==> config.mk <==
export PLATFORM = asap7
export DESIGN_NAME = sysid_chk_timer
export DESIGN_NICKNAME = d
export VERILOG_FILES = /design/src/rtl/sysid_chk_timer.sv
export SDC_FILE = /design/constraint.sdc
export NUM_CORES = 1
export LEC_CHECK = 0
export ABC_CLOCK_PERIOD_IN_PS = 558
export BUFFER_PORTS_ARGS = -buffer_cell BUFx2_ASAP7_75t_R
export CAP_MARGIN = 20
export CORE_MARGIN = 1
export CORE_UTILIZATION = 60
export CORNER = TC
export CTS_CLUSTER_DIAMETER = 20
export DETAILED_ROUTE_END_ITERATION = 12
export GPL_TIMING_DRIVEN = 0
export PLACE_DENSITY = 0.85
export RECOVER_POWER = 100
export SETUP_SLACK_MARGIN = 5.0
export SLEW_MARGIN = 20
export SYNTH_ARGS = -nofsm -noshare
export SYNTH_HDL_FRONTEND = slang
export SYNTH_SLANG_ARGS = --single-unit
==> constraint.sdc <==
# times in ps, capacitances in fF
create_clock -name clock -period 558 [get_ports clock]
set_input_delay 111.6 -clock clock [delete_from_list [all_inputs] [get_ports clock]]
set_output_delay 111.6 -clock clock [all_outputs]
set_load 1 [all_outputs]
==> src/rtl/sysid_chk_timer.sv <==
// Loadable down-counter for start delay and read stall timeout
// expired is high whenever the count sits at zero
module sysid_chk_timer #(
  parameter int            W       = 16,
  parameter logic [W-1:0]  RST_VAL = '0
) (
  input  logic         clock,
  input  logic         reset_n,
  input  logic         clear,
  input  logic         load,
  input  logic [W-1:0] load_val,
  input  logic         dec,
  output logic         expired
);

  logic [W-1:0] cnt;

  // clear beats load beats decrement; saturates at zero
  always_ff @(posedge clock or negedge reset_n) begin
    if (!reset_n) begin
      cnt <= RST_VAL;
    end else if (clear) begin
      cnt <= '0;
    end else if (load) begin
      cnt <= load_val;
    end else if (dec && cnt != '0) begin
      cnt <= cnt - W'(1);
    end
  end

  assign expired = (cnt == '0);

endmodule

==> results of run 1 <==
## per-stage QoR
step                power (mW)  worst slack, ps  instance area (sq um)  util (%)
finish                  0.0896              177                   22.4      74.4
CTS                     0.0904              188                   22.6      75.3
global placement        0.0676              246                   22.2      74.0
global route            0.0923              172                   22.4      74.4
detailed placement      0.0681              243                   22.2      74.0
floorplan               0.0616              264                   19.6         -
## worst max-delay path by stage
stage,to,slack [ps]
2_1_floorplan,cnt[5],264
3_3_place_gp,expired,246
3_5_place_dp,expired,243
4_1_cts,expired,188
5_1_grt,expired,172
6_report,expired,177
## kinds of logic after synthesis
kind of cell	after synthesis	share of synthesized area, %
DFF	16	32.0
AOI/OAI and AO/OA	31	20.8
buffers and inverters	23	8.46
and+or+nand+nor	75	37.7
other	1	0.231
xor gates and xnor gates	1	0.846
## per-layer routing
| layer | global-route usage [%] | up-vias | wire length (um) | share of wire, % |
|---|---|---|---|---|
| M7 | 0 | - | 0 | 0 |
| M6 | 0 | 0 | 0 | 0 |
| M5 | 2.81 | 0 | 14 | 3.6 |
| M4 | 2.19 | 21 | 47 | 12 |
| M3 | 18.0 | 127 | 194 | 50 |
| M2 | 18.3 | 831 | 134 | 34 |
| M1 | - | 609 | - | - |
## report_power, final
group | leakage, nW | switching, mW | internal (mW)
Clock | 0.443 | 0.0115 | 0.0115
Combinational | 11.8 | 0.0192 | 0.0174
Sequential | 2.50 | 0.00340 | 0.0266
Total | 14.8 | 0.0341 | 0.0555
## critical path, delay by kind of cell, from the launching register on
kind,cells,cell delay [ps]
simple gates,3,94
flops,1,78
buf+inv,2,50
## final cells by class
| class | count | area (sq um) |
|---|---|---|
| Tap cell | 40 | 1.17 |
| Sequential cell | 16 | 6.07 |
| Timing Repair Buffer | 20 | 1.46 |
| Buffer | 12 | 0.889 |
| Fill cell | 158 | 7.68 |
| Multi-Input combinational cell | 107 | 11.2 |
| Inverter | 11 | 0.496 |
| Clock buffer | 4 | 0.394 |
| Tie cell | 16 | 0.700 |
## cells in the final DEF (no fill, tap or decap)
cell / synthesis / routed
AND4x1: 10 / 10
AOI211x1: 1 / 1
AO221x1: 7 / 7
AND3x1: 13 / 13
INVx1: 10 / 10
XNOR2x2: 1 / 1
BUFx3: 1 / 1
INVx2: 1 / 1
OR2x2: 1 / 1
NOR2x1: 2 / 3
OAI21x1: 2 / 2
DFFASRHQNx1: 16 / 16
AO31x2: 1 / 1
AO21x1: 2 / 2
AND5x1: 9 / 9
TIEHIx1: 1 / 16
OR4x1: 3 / 3
OR3x1: 13 / 13
BUFx8: 0 / 1
OA211x2: 3 / 3
OA31x2: 1 / 1
NAND3x1: 1 / 1
BUFx2: 8 / 34
AND2x2: 11 / 11
NAND2x1: 11 / 11
OA21x2: 7 / 7
AOI21x1: 7 / 7
==> impl_metrics.py, run 1 <==
metrics = {
    "pwr": {
        "powerDensity_nw_per_um2": 4010,
        "p_leak_nw": 14.8,
        "ir_drop_mv": 2.42,
    },
    "sta": {
        "relSlewSlack_pct": 78.0,
        "worst_slew_pin_slew_ps": 70.3,
        "drv_slew": 0,
        "setup_viol": 0,
        "period_share_pct": 68.2,
        "rsz0062_at_grt": "false",
        "tns_ps": 0,
        "hold_viol_final": 0,
        "max_freq_ghz": 2.63,
        "post-route-min-period_ps": 381,
        "holdWs_ps": 66.7,
        "clock_skew_ps": 3.90,
    },
    "critical_path": {
        "worst_path_max_delay_cell": "DFFASRHQNx1",
        "worstPathRequired_ps": 446,
        "arrival_ps": 269,
        "critical_path_class": "register to primary output",
        "cp_slowest_stage_delay_ps": 78,
        "crit_path_cell_trace": "AND4x1 -> BUFx2 -> AND2x2 -> AND2x2 -> BUFx2",
        "reg2reg_depth": 8,
        "timing.rr.start": "cnt[2]",
        "ff2ff_setup_slack_ps": 202,
        "path_max_fanout": 8,
        "crit_start": "cnt[2]",
        "cp-start-kind": "register",
        "worstSetupEndpointType": "primary output",
        "r2r_end": "cnt[5]",
    },
    "floorplanning": {
        "core_sq_um": 30.0,
        "num_rows": 20,
        "start_util_pct": 63.1,
        "pin_count": 22,
        "die_area_sq_um": 58.1,
        "die_y_um": 7.62,
        "die_w_um": 7.62,
    },
    "placement": {
        "dp_hpwl_um": 292,
        "place.gp.congestion": 0.499,
        "port-buffer-count": 20,
        "dpl.cell_count": 222,
    },
    "global_routing": {
        "grt_max_degree": 17,
        "first_global_vias": 1527,
        "grt.total_usage_pct": 8.49,
        "gr-total-overflow": 0,
        "grt_pass1_wl_um": 646,
    },
    "synth": {
        "synth_top_area_cell": "DFFASRHQNx1",
        "synth_commonest_cells": "DFFASRHQNx1 (16), AND3x1 (13), OR3x1 (13)",
        "synthesis.area_sq_um": 19.0,
        "synth_top_area_share_pct": 32.0,
        "yosysWarnings": 1,
        "seq_area_frac_synth_pct": 32.0,
        "netlist_instances": 147,
        "ys_top_cells_by_area": "DFFASRHQNx1 (32%), AND3x1 (6.0%), OR3x1 (6.0%)",
        "ys.flop_type": "DFFASRHQNx1",
        "synth_most_common_cell": "DFFASRHQNx1",
        "yosys.cell_types.count": 28,
        "synthArstFlopShare_pct": 100,
        "synth-seq-cells": 16,
        "synth.avg_cell_area_sq_um": 0.129,
    },
    "layout": {
        "num_antenna_cells": 0,
        "regMostFlops": "cnt",
        "final_nets": 208,
        "area_delta_synth_final_pct": 17.9,
        "reg_top3": "cnt x16",
        "final_cells": 226,
        "largest_register_ffs": 16,
        "drive_above_1_share_pct": 33.3,
    },
    "routing": {
        "drc": 0,
        "ant_nets": 0,
        "routed_via_density": 7.03,
        "vias": 1588,
        "wirelength_um": 391,
        "wl_per_cell_um": 1.73,
        "drt_iter0_markers": 36,
        "dr.pass1.iters": 3,
    },
    "run_status": {
        "outcome": "completed",
    },
    "clock_tree": {
        "cts_buffers": 3,
        "postCtsHoldBufs": 0,
        "cts_sinks": 16,
        "clock_latency_ps": 45,
        "clockRootBuffer": "BUFx2",
        "clock_path_buffers": 2,
        "ctsHtreeMaxLevel": 1,
        "cts_resized": 0,
        "cts_setup_buffers": 0,
        "clkTransAtPathRegs_ps": 31,
        "cts_tree": "done",
    },
    "hold_path": {
        "worstHoldPathType": "primary input to asynchronous set/reset pin",
    },
    "flow_run": {
        "maxCapViolCount": 0,
    },
}
No activity file was read; power rests on OpenSTA's default activity.
==> inputs of run 2 (changes only) <==
ABC_CLOCK_PERIOD_IN_PS = 330   (was 558)
CORE_UTILIZATION = 52   (was 60)
PLACE_DENSITY = 0.78   (was 0.85)
clock period = 330 ps   (was 558 ps; I/O delays follow)
==> run 2 against run 1 <==
Against the previous run:
- count of clock-buffer cells in the layout fell by 1
- critical path depth unchanged
- die area increased by 11%
- sequential power is 68% higher
- setup slack got worse by 160 ps
- first-iteration DRC count up 17%
- total power increased by 59%
- clock skew down 0.60 ps
- combinational power increased by 76%
- via count fell by 0.38%
- sequential share of layout area is 0.32 points lower
==> impl_metrics.py, run 2 (synthesis results as in run 1) <==
metrics = {
    "layout": {
        "final_cells": 230,
        "fin_util_pct": 63.5,
        "final_common_cell": "BUFx2",
        "largest_register_ffs": 16,
        "reg_top3": "cnt x16",
        "drive_above_1_share_pct": 33.9,
        "regMostFlops": "cnt",
        "area_delta_synth_final_pct": 19.3,
        "final_cell_mix": "BUFx2 (31), DFFASRHQNx1 (16), TIEHIx1 (16)",
        "final_nets": 209,
        "num_antenna_cells": 0,
    },
    "pwr": {
        "finalPower_mw": 0.142,
        "powerDensity_nw_per_um2": 6290,
        "ir_drop_mv": 1.86,
        "p_leak_nw": 15.2,
    },
    "global_routing": {
        "grt_max_degree": 17,
        "grt.m3_usage_pct": 14.9,
        "use_m2_pct": 17.6,
        "first_global_vias": 1428,
        "busiest_layer": "M2",
        "grt.total_usage_pct": 7.68,
        "use_m4_pct": 2.27,
        "gr-total-overflow": 0,
        "grt_pass1_wl_um": 640,
    },
    "critical_path": {
        "worstSetupEndpointType": "primary output",
        "cp-start-kind": "register",
        "critical_path_class": "register to primary output",
        "arrival_ps": 250,
        "worstPathRequired_ps": 264,
        "path_max_fanout": 7,
    },
    "sta": {
        "tns_ps": 0,
        "setup_viol": 0,
        "post-route-min-period_ps": 316,
        "period_share_pct": 95.9,
        "worst_slew_pin_slew_ps": 70.5,
        "hold_viol_final": 0,
        "max_freq_ghz": 3.16,
        "rsz0062_at_grt": "false",
        "drv_slew": 0,
        "clock_skew_ps": 3.30,
        "relSlewSlack_pct": 78.0,
    },
    "floorplanning": {
        "die_w_um": 8.04,
        "die_y_um": 8.04,
        "pin_count": 22,
        "start_util_pct": 53.2,
        "num_rows": 22,
        "die_area_sq_um": 64.6,
        "core_sq_um": 35.6,
    },
    "placement": {
        "place.gp.congestion": 0.503,
        "port-buffer-count": 20,
        "dp_hpwl_um": 303,
        "dpl.cell_count": 226,
    },
    "routing": {
        "wirelength_um": 396,
        "wl_per_cell_um": 1.72,
        "routed_via_density": 6.88,
        "vias": 1582,
        "drt_iter0_markers": 42,
        "ant_nets": 0,
        "drc": 0,
        "dr.pass1.iters": 2,
    },
    "clock_tree": {
        "postCtsHoldBufs": 0,
        "clkTransAtPathRegs_ps": 28,
        "clock_path_buffers": 2,
        "cts_buffers": 3,
        "cts_sinks": 16,
        "clockRootBuffer": "BUFx2",
        "clock_latency_ps": 44,
        "ctsHtreeMaxLevel": 1,
        "cts_tree": "done",
    },
    "flow_run": {
        "maxCapViolCount": 0,
    },
    "hold_path": {
        "worstHoldPathType": "primary input to asynchronous set/reset pin",
    },
    "run_status": {
        "outcome": "completed",
    },
}
-- run 2: changes by cell type in the layout (fill, tap and decap cells not counted) --
cell,previous run,this run
AND4x1,10,9
AND4x2,0,1
BUFx2,34,31
BUFx3,1,2
BUFx6f,0,3
BUFx8,1,0
-- run 2: area by class of cell --
cell class                      count  area (sq um)
Fill cell                         209          13.0
Multi-Input combinational cell    107          11.2
Timing Repair Buffer               21          1.55
Tap cell                           44          1.28
Sequential cell                    16          6.07
Clock buffer                        3         0.219
Tie cell                           16         0.700
Inverter                           11         0.496
Buffer                             12          1.11
-- run 2: critical path, cell delays in order (launching register included) --
cell and delay, ps:
DFFASRHQNx1 57, BUFx2 31, AND4x2 45, AND2x2 33, AND2x2 23, BUFx2 18
-- run 2: layer usage --
layer | vias to the layer above | wire [um]
M1 | 610 | -
M2 | 863 | 149
M3 | 93 | 191
M4 | 16 | 39
M5 | 0 | 16
M6 | 0 | 0
M7 | - | 0
-- run 2: final timing paths --
kind	startpoint	end	slack, ps	depth (start not counted)
max in group asynchronous	reset_n	cnt[4]	285	1
worst max register to register	cnt[9]	cnt[5]	17	7
worst min register to register	cnt[5]	cnt[5]	80	2
min in group clock	load_val[6]	cnt[6]	45	2
worst min-delay path	reset_n	cnt[14]	23	1
worst max-delay path	cnt[4]	expired	14	5
-- run 2: timing repair --
item	4_1_cts	5_1_grt
setup buffers	0	1
setup endpoints to repair	0	1
gates resized for setup	0	1
-- run 2: per-stage QoR --
| stage | setup WS, ps | instance area (sq um) | hold WS [ps] |
|---|---|---|---|
| finish | 13.7 | 22.6 | 23.5 |
| global route | 7.50 | 22.6 | 24.6 |
| CTS | 10.7 | 22.6 | 24.6 |
| detailed placement | 22.6 | 22.4 | 76.9 |
| global placement | 24.8 | 22.4 | 76.7 |
| floorplan | 36.5 | 19.6 | 44.8 |
-- run 2: power breakdown --
part | switching [mW] | total, mW | internal (mW)
Sequential | 0.00555 | 0.0505 | 0.0450
Combinational | 0.0330 | 0.0647 | 0.0317
Clock | 0.0175 | 0.0270 | 0.00948
Total | 0.0560 | 0.142 | 0.0862
==> inputs of run 3 (changes only) <==
RECOVER_POWER = default   (was 100)
==> run 3 against run 2 <==
Against the previous run:
- cell count did not move
- highest routed layer unchanged
- clock power barely moved
- non-clock buffer count did not move
- core utilization rose by 0.16 points
- sequential power barely moved
- first-iteration DRC count fell by 2.4%
==> impl_metrics.py, run 3 (synthesis results as in run 1) <==
metrics = {
    "layout": {
        "drive_above_1_share_pct": 34.4,
        "final_cell_area_sq_um": 22.7,
        "area_delta_synth_final_pct": 19.6,
        "final_common_cell": "BUFx2",
        "num_antenna_cells": 0,
        "final_nets": 209,
        "fin_util_pct": 63.7,
        "largest_register_ffs": 16,
        "final_cell_mix": "BUFx2 (31), DFFASRHQNx1 (16), TIEHIx1 (16)",
        "reg_top3": "cnt x16",
        "regMostFlops": "cnt",
    },
    "placement": {
        "dpl_cell_area_sq_um": 22.4,
        "place.gp.congestion": 0.503,
        "port-buffer-count": 20,
        "dp_hpwl_um": 303,
    },
    "routing": {
        "wl_per_cell_um": 1.72,
        "dr.pass1.iters": 2,
        "ant_nets": 0,
        "wl_m2_um": 148,
        "vias": 1603,
        "wirelength_um": 396,
        "wl_m3_um": 190,
        "drc": 0,
        "drt_iter0_markers": 41,
        "routed_via_density": 6.97,
        "wl_m4_um": 41,
    },
    "critical_path": {
        "arrival_ps": 251,
        "timing.rr.start": "cnt[9]",
        "ff2ff_setup_slack_ps": 24,
        "path_max_fanout": 7,
        "worstSetupEndpointType": "primary output",
        "reg2reg_depth": 7,
        "worstPathRequired_ps": 264,
        "cp-start-kind": "register",
        "r2r_end": "cnt[5]",
        "critical_path_class": "register to primary output",
    },
    "floorplanning": {
        "pin_count": 22,
        "core_sq_um": 35.6,
        "start_util_pct": 53.2,
        "die_y_um": 8.04,
        "die_w_um": 8.04,
        "die_area_sq_um": 64.6,
        "num_rows": 22,
    },
    "hold_path": {
        "worstHoldPathType": "primary input to asynchronous set/reset pin",
    },
    "global_routing": {
        "gr-total-overflow": 0,
        "grt_max_degree": 17,
        "grt_pass1_wl_um": 640,
        "first_global_vias": 1428,
        "grt.total_usage_pct": 7.68,
    },
    "flow_run": {
        "maxCapViolCount": 0,
    },
    "clock_tree": {
        "ctsHtreeMaxLevel": 1,
        "clockRootBuffer": "BUFx2",
        "clock_path_buffers": 2,
        "cts_sinks": 16,
        "clock_latency_ps": 44,
        "cts_tree": "done",
        "cts_buffers": 3,
        "clkTransAtPathRegs_ps": 28,
        "postCtsHoldBufs": 0,
    },
    "pwr": {
        "p_leak_nw": 15.3,
        "powerDensity_nw_per_um2": 6300,
        "ir_drop_mv": 1.88,
        "finalPower_mw": 0.143,
    },
    "sta": {
        "relSlewSlack_pct": 77.8,
        "worst_slew_pin_slew_ps": 70.9,
        "clock_skew_ps": 3.00,
        "post-route-min-period_ps": 317,
        "setup_viol": 0,
        "hold_viol_final": 0,
        "tns_ps": 0,
        "max_freq_ghz": 3.15,
        "rsz0062_at_grt": "false",
        "period_share_pct": 96.1,
        "drv_slew": 0,
    },
    "run_status": {
        "outcome": "completed",
    },
}
[run 3: how the worst max path moves through the flow]
stage | from | end | cells after the start
CTS | cnt[2] | expired | 5
global placement | cnt[2] | cnt[5] | 8
floorplan | cnt[2] | cnt[5] | 8
detailed placement | cnt[2] | cnt[5] | 8
finish | cnt[4] | expired | 5
global route | cnt[4] | expired | 5
[run 3: critical path: stages (launching register included)]
cell         delay, ps
DFFASRHQNx1         57
BUFx2               31
AND4x2              45
AND2x2              33
AND2x2              23
BUFx2               18
[run 3: final cells by class]
| cell class | count | area, sq um |
|---|---|---|
| buffer | 12 | 1.11 |
| clock buffer | 3 | 0.219 |
| fill | 208 | 12.9 |
| inverter | 11 | 0.496 |
| multi-input combinational | 107 | 11.3 |
| sequential | 16 | 6.07 |
| tap | 44 | 1.28 |
| tie | 16 | 0.700 |
| timing repair buffer | 21 | 1.55 |
[run 3: layer usage]
metal / part of all wire, % / vias up / track usage, %
M5: 4.0 / 0 / 2.91
M2: 37 / 868 / 17.6
M1: - / 610 / -
M7: 0 / - / 0
M3: 48 / 109 / 14.9
M6: 0 / 0 / 0
M4: 10 / 16 / 2.27
[run 3: repair_timing]
item                                    in CTS  in global routing
setup buffers                                0                  1
resized for setup                            0                  1
endpoints found under the setup margin       0                  1
[run 3: power breakdown]
part           leakage, nW  switching (mW)  internal, mW
registers             2.50         0.00552        0.0450
clock network        0.205          0.0177       0.00948
logic                 12.6          0.0332        0.0319
total                 15.3          0.0564        0.0863
[run 3: metrics by stage]
step	cells	hold slack, ps	setup slack (ps)
3_3_place_gp	226	76.7	24.8
6_report	230	23.4	12.9
2_1_floorplan	162	44.8	36.5
5_1_grt	230	24.6	7.50
4_1_cts	229	24.6	10.7
3_5_place_dp	226	76.9	22.6
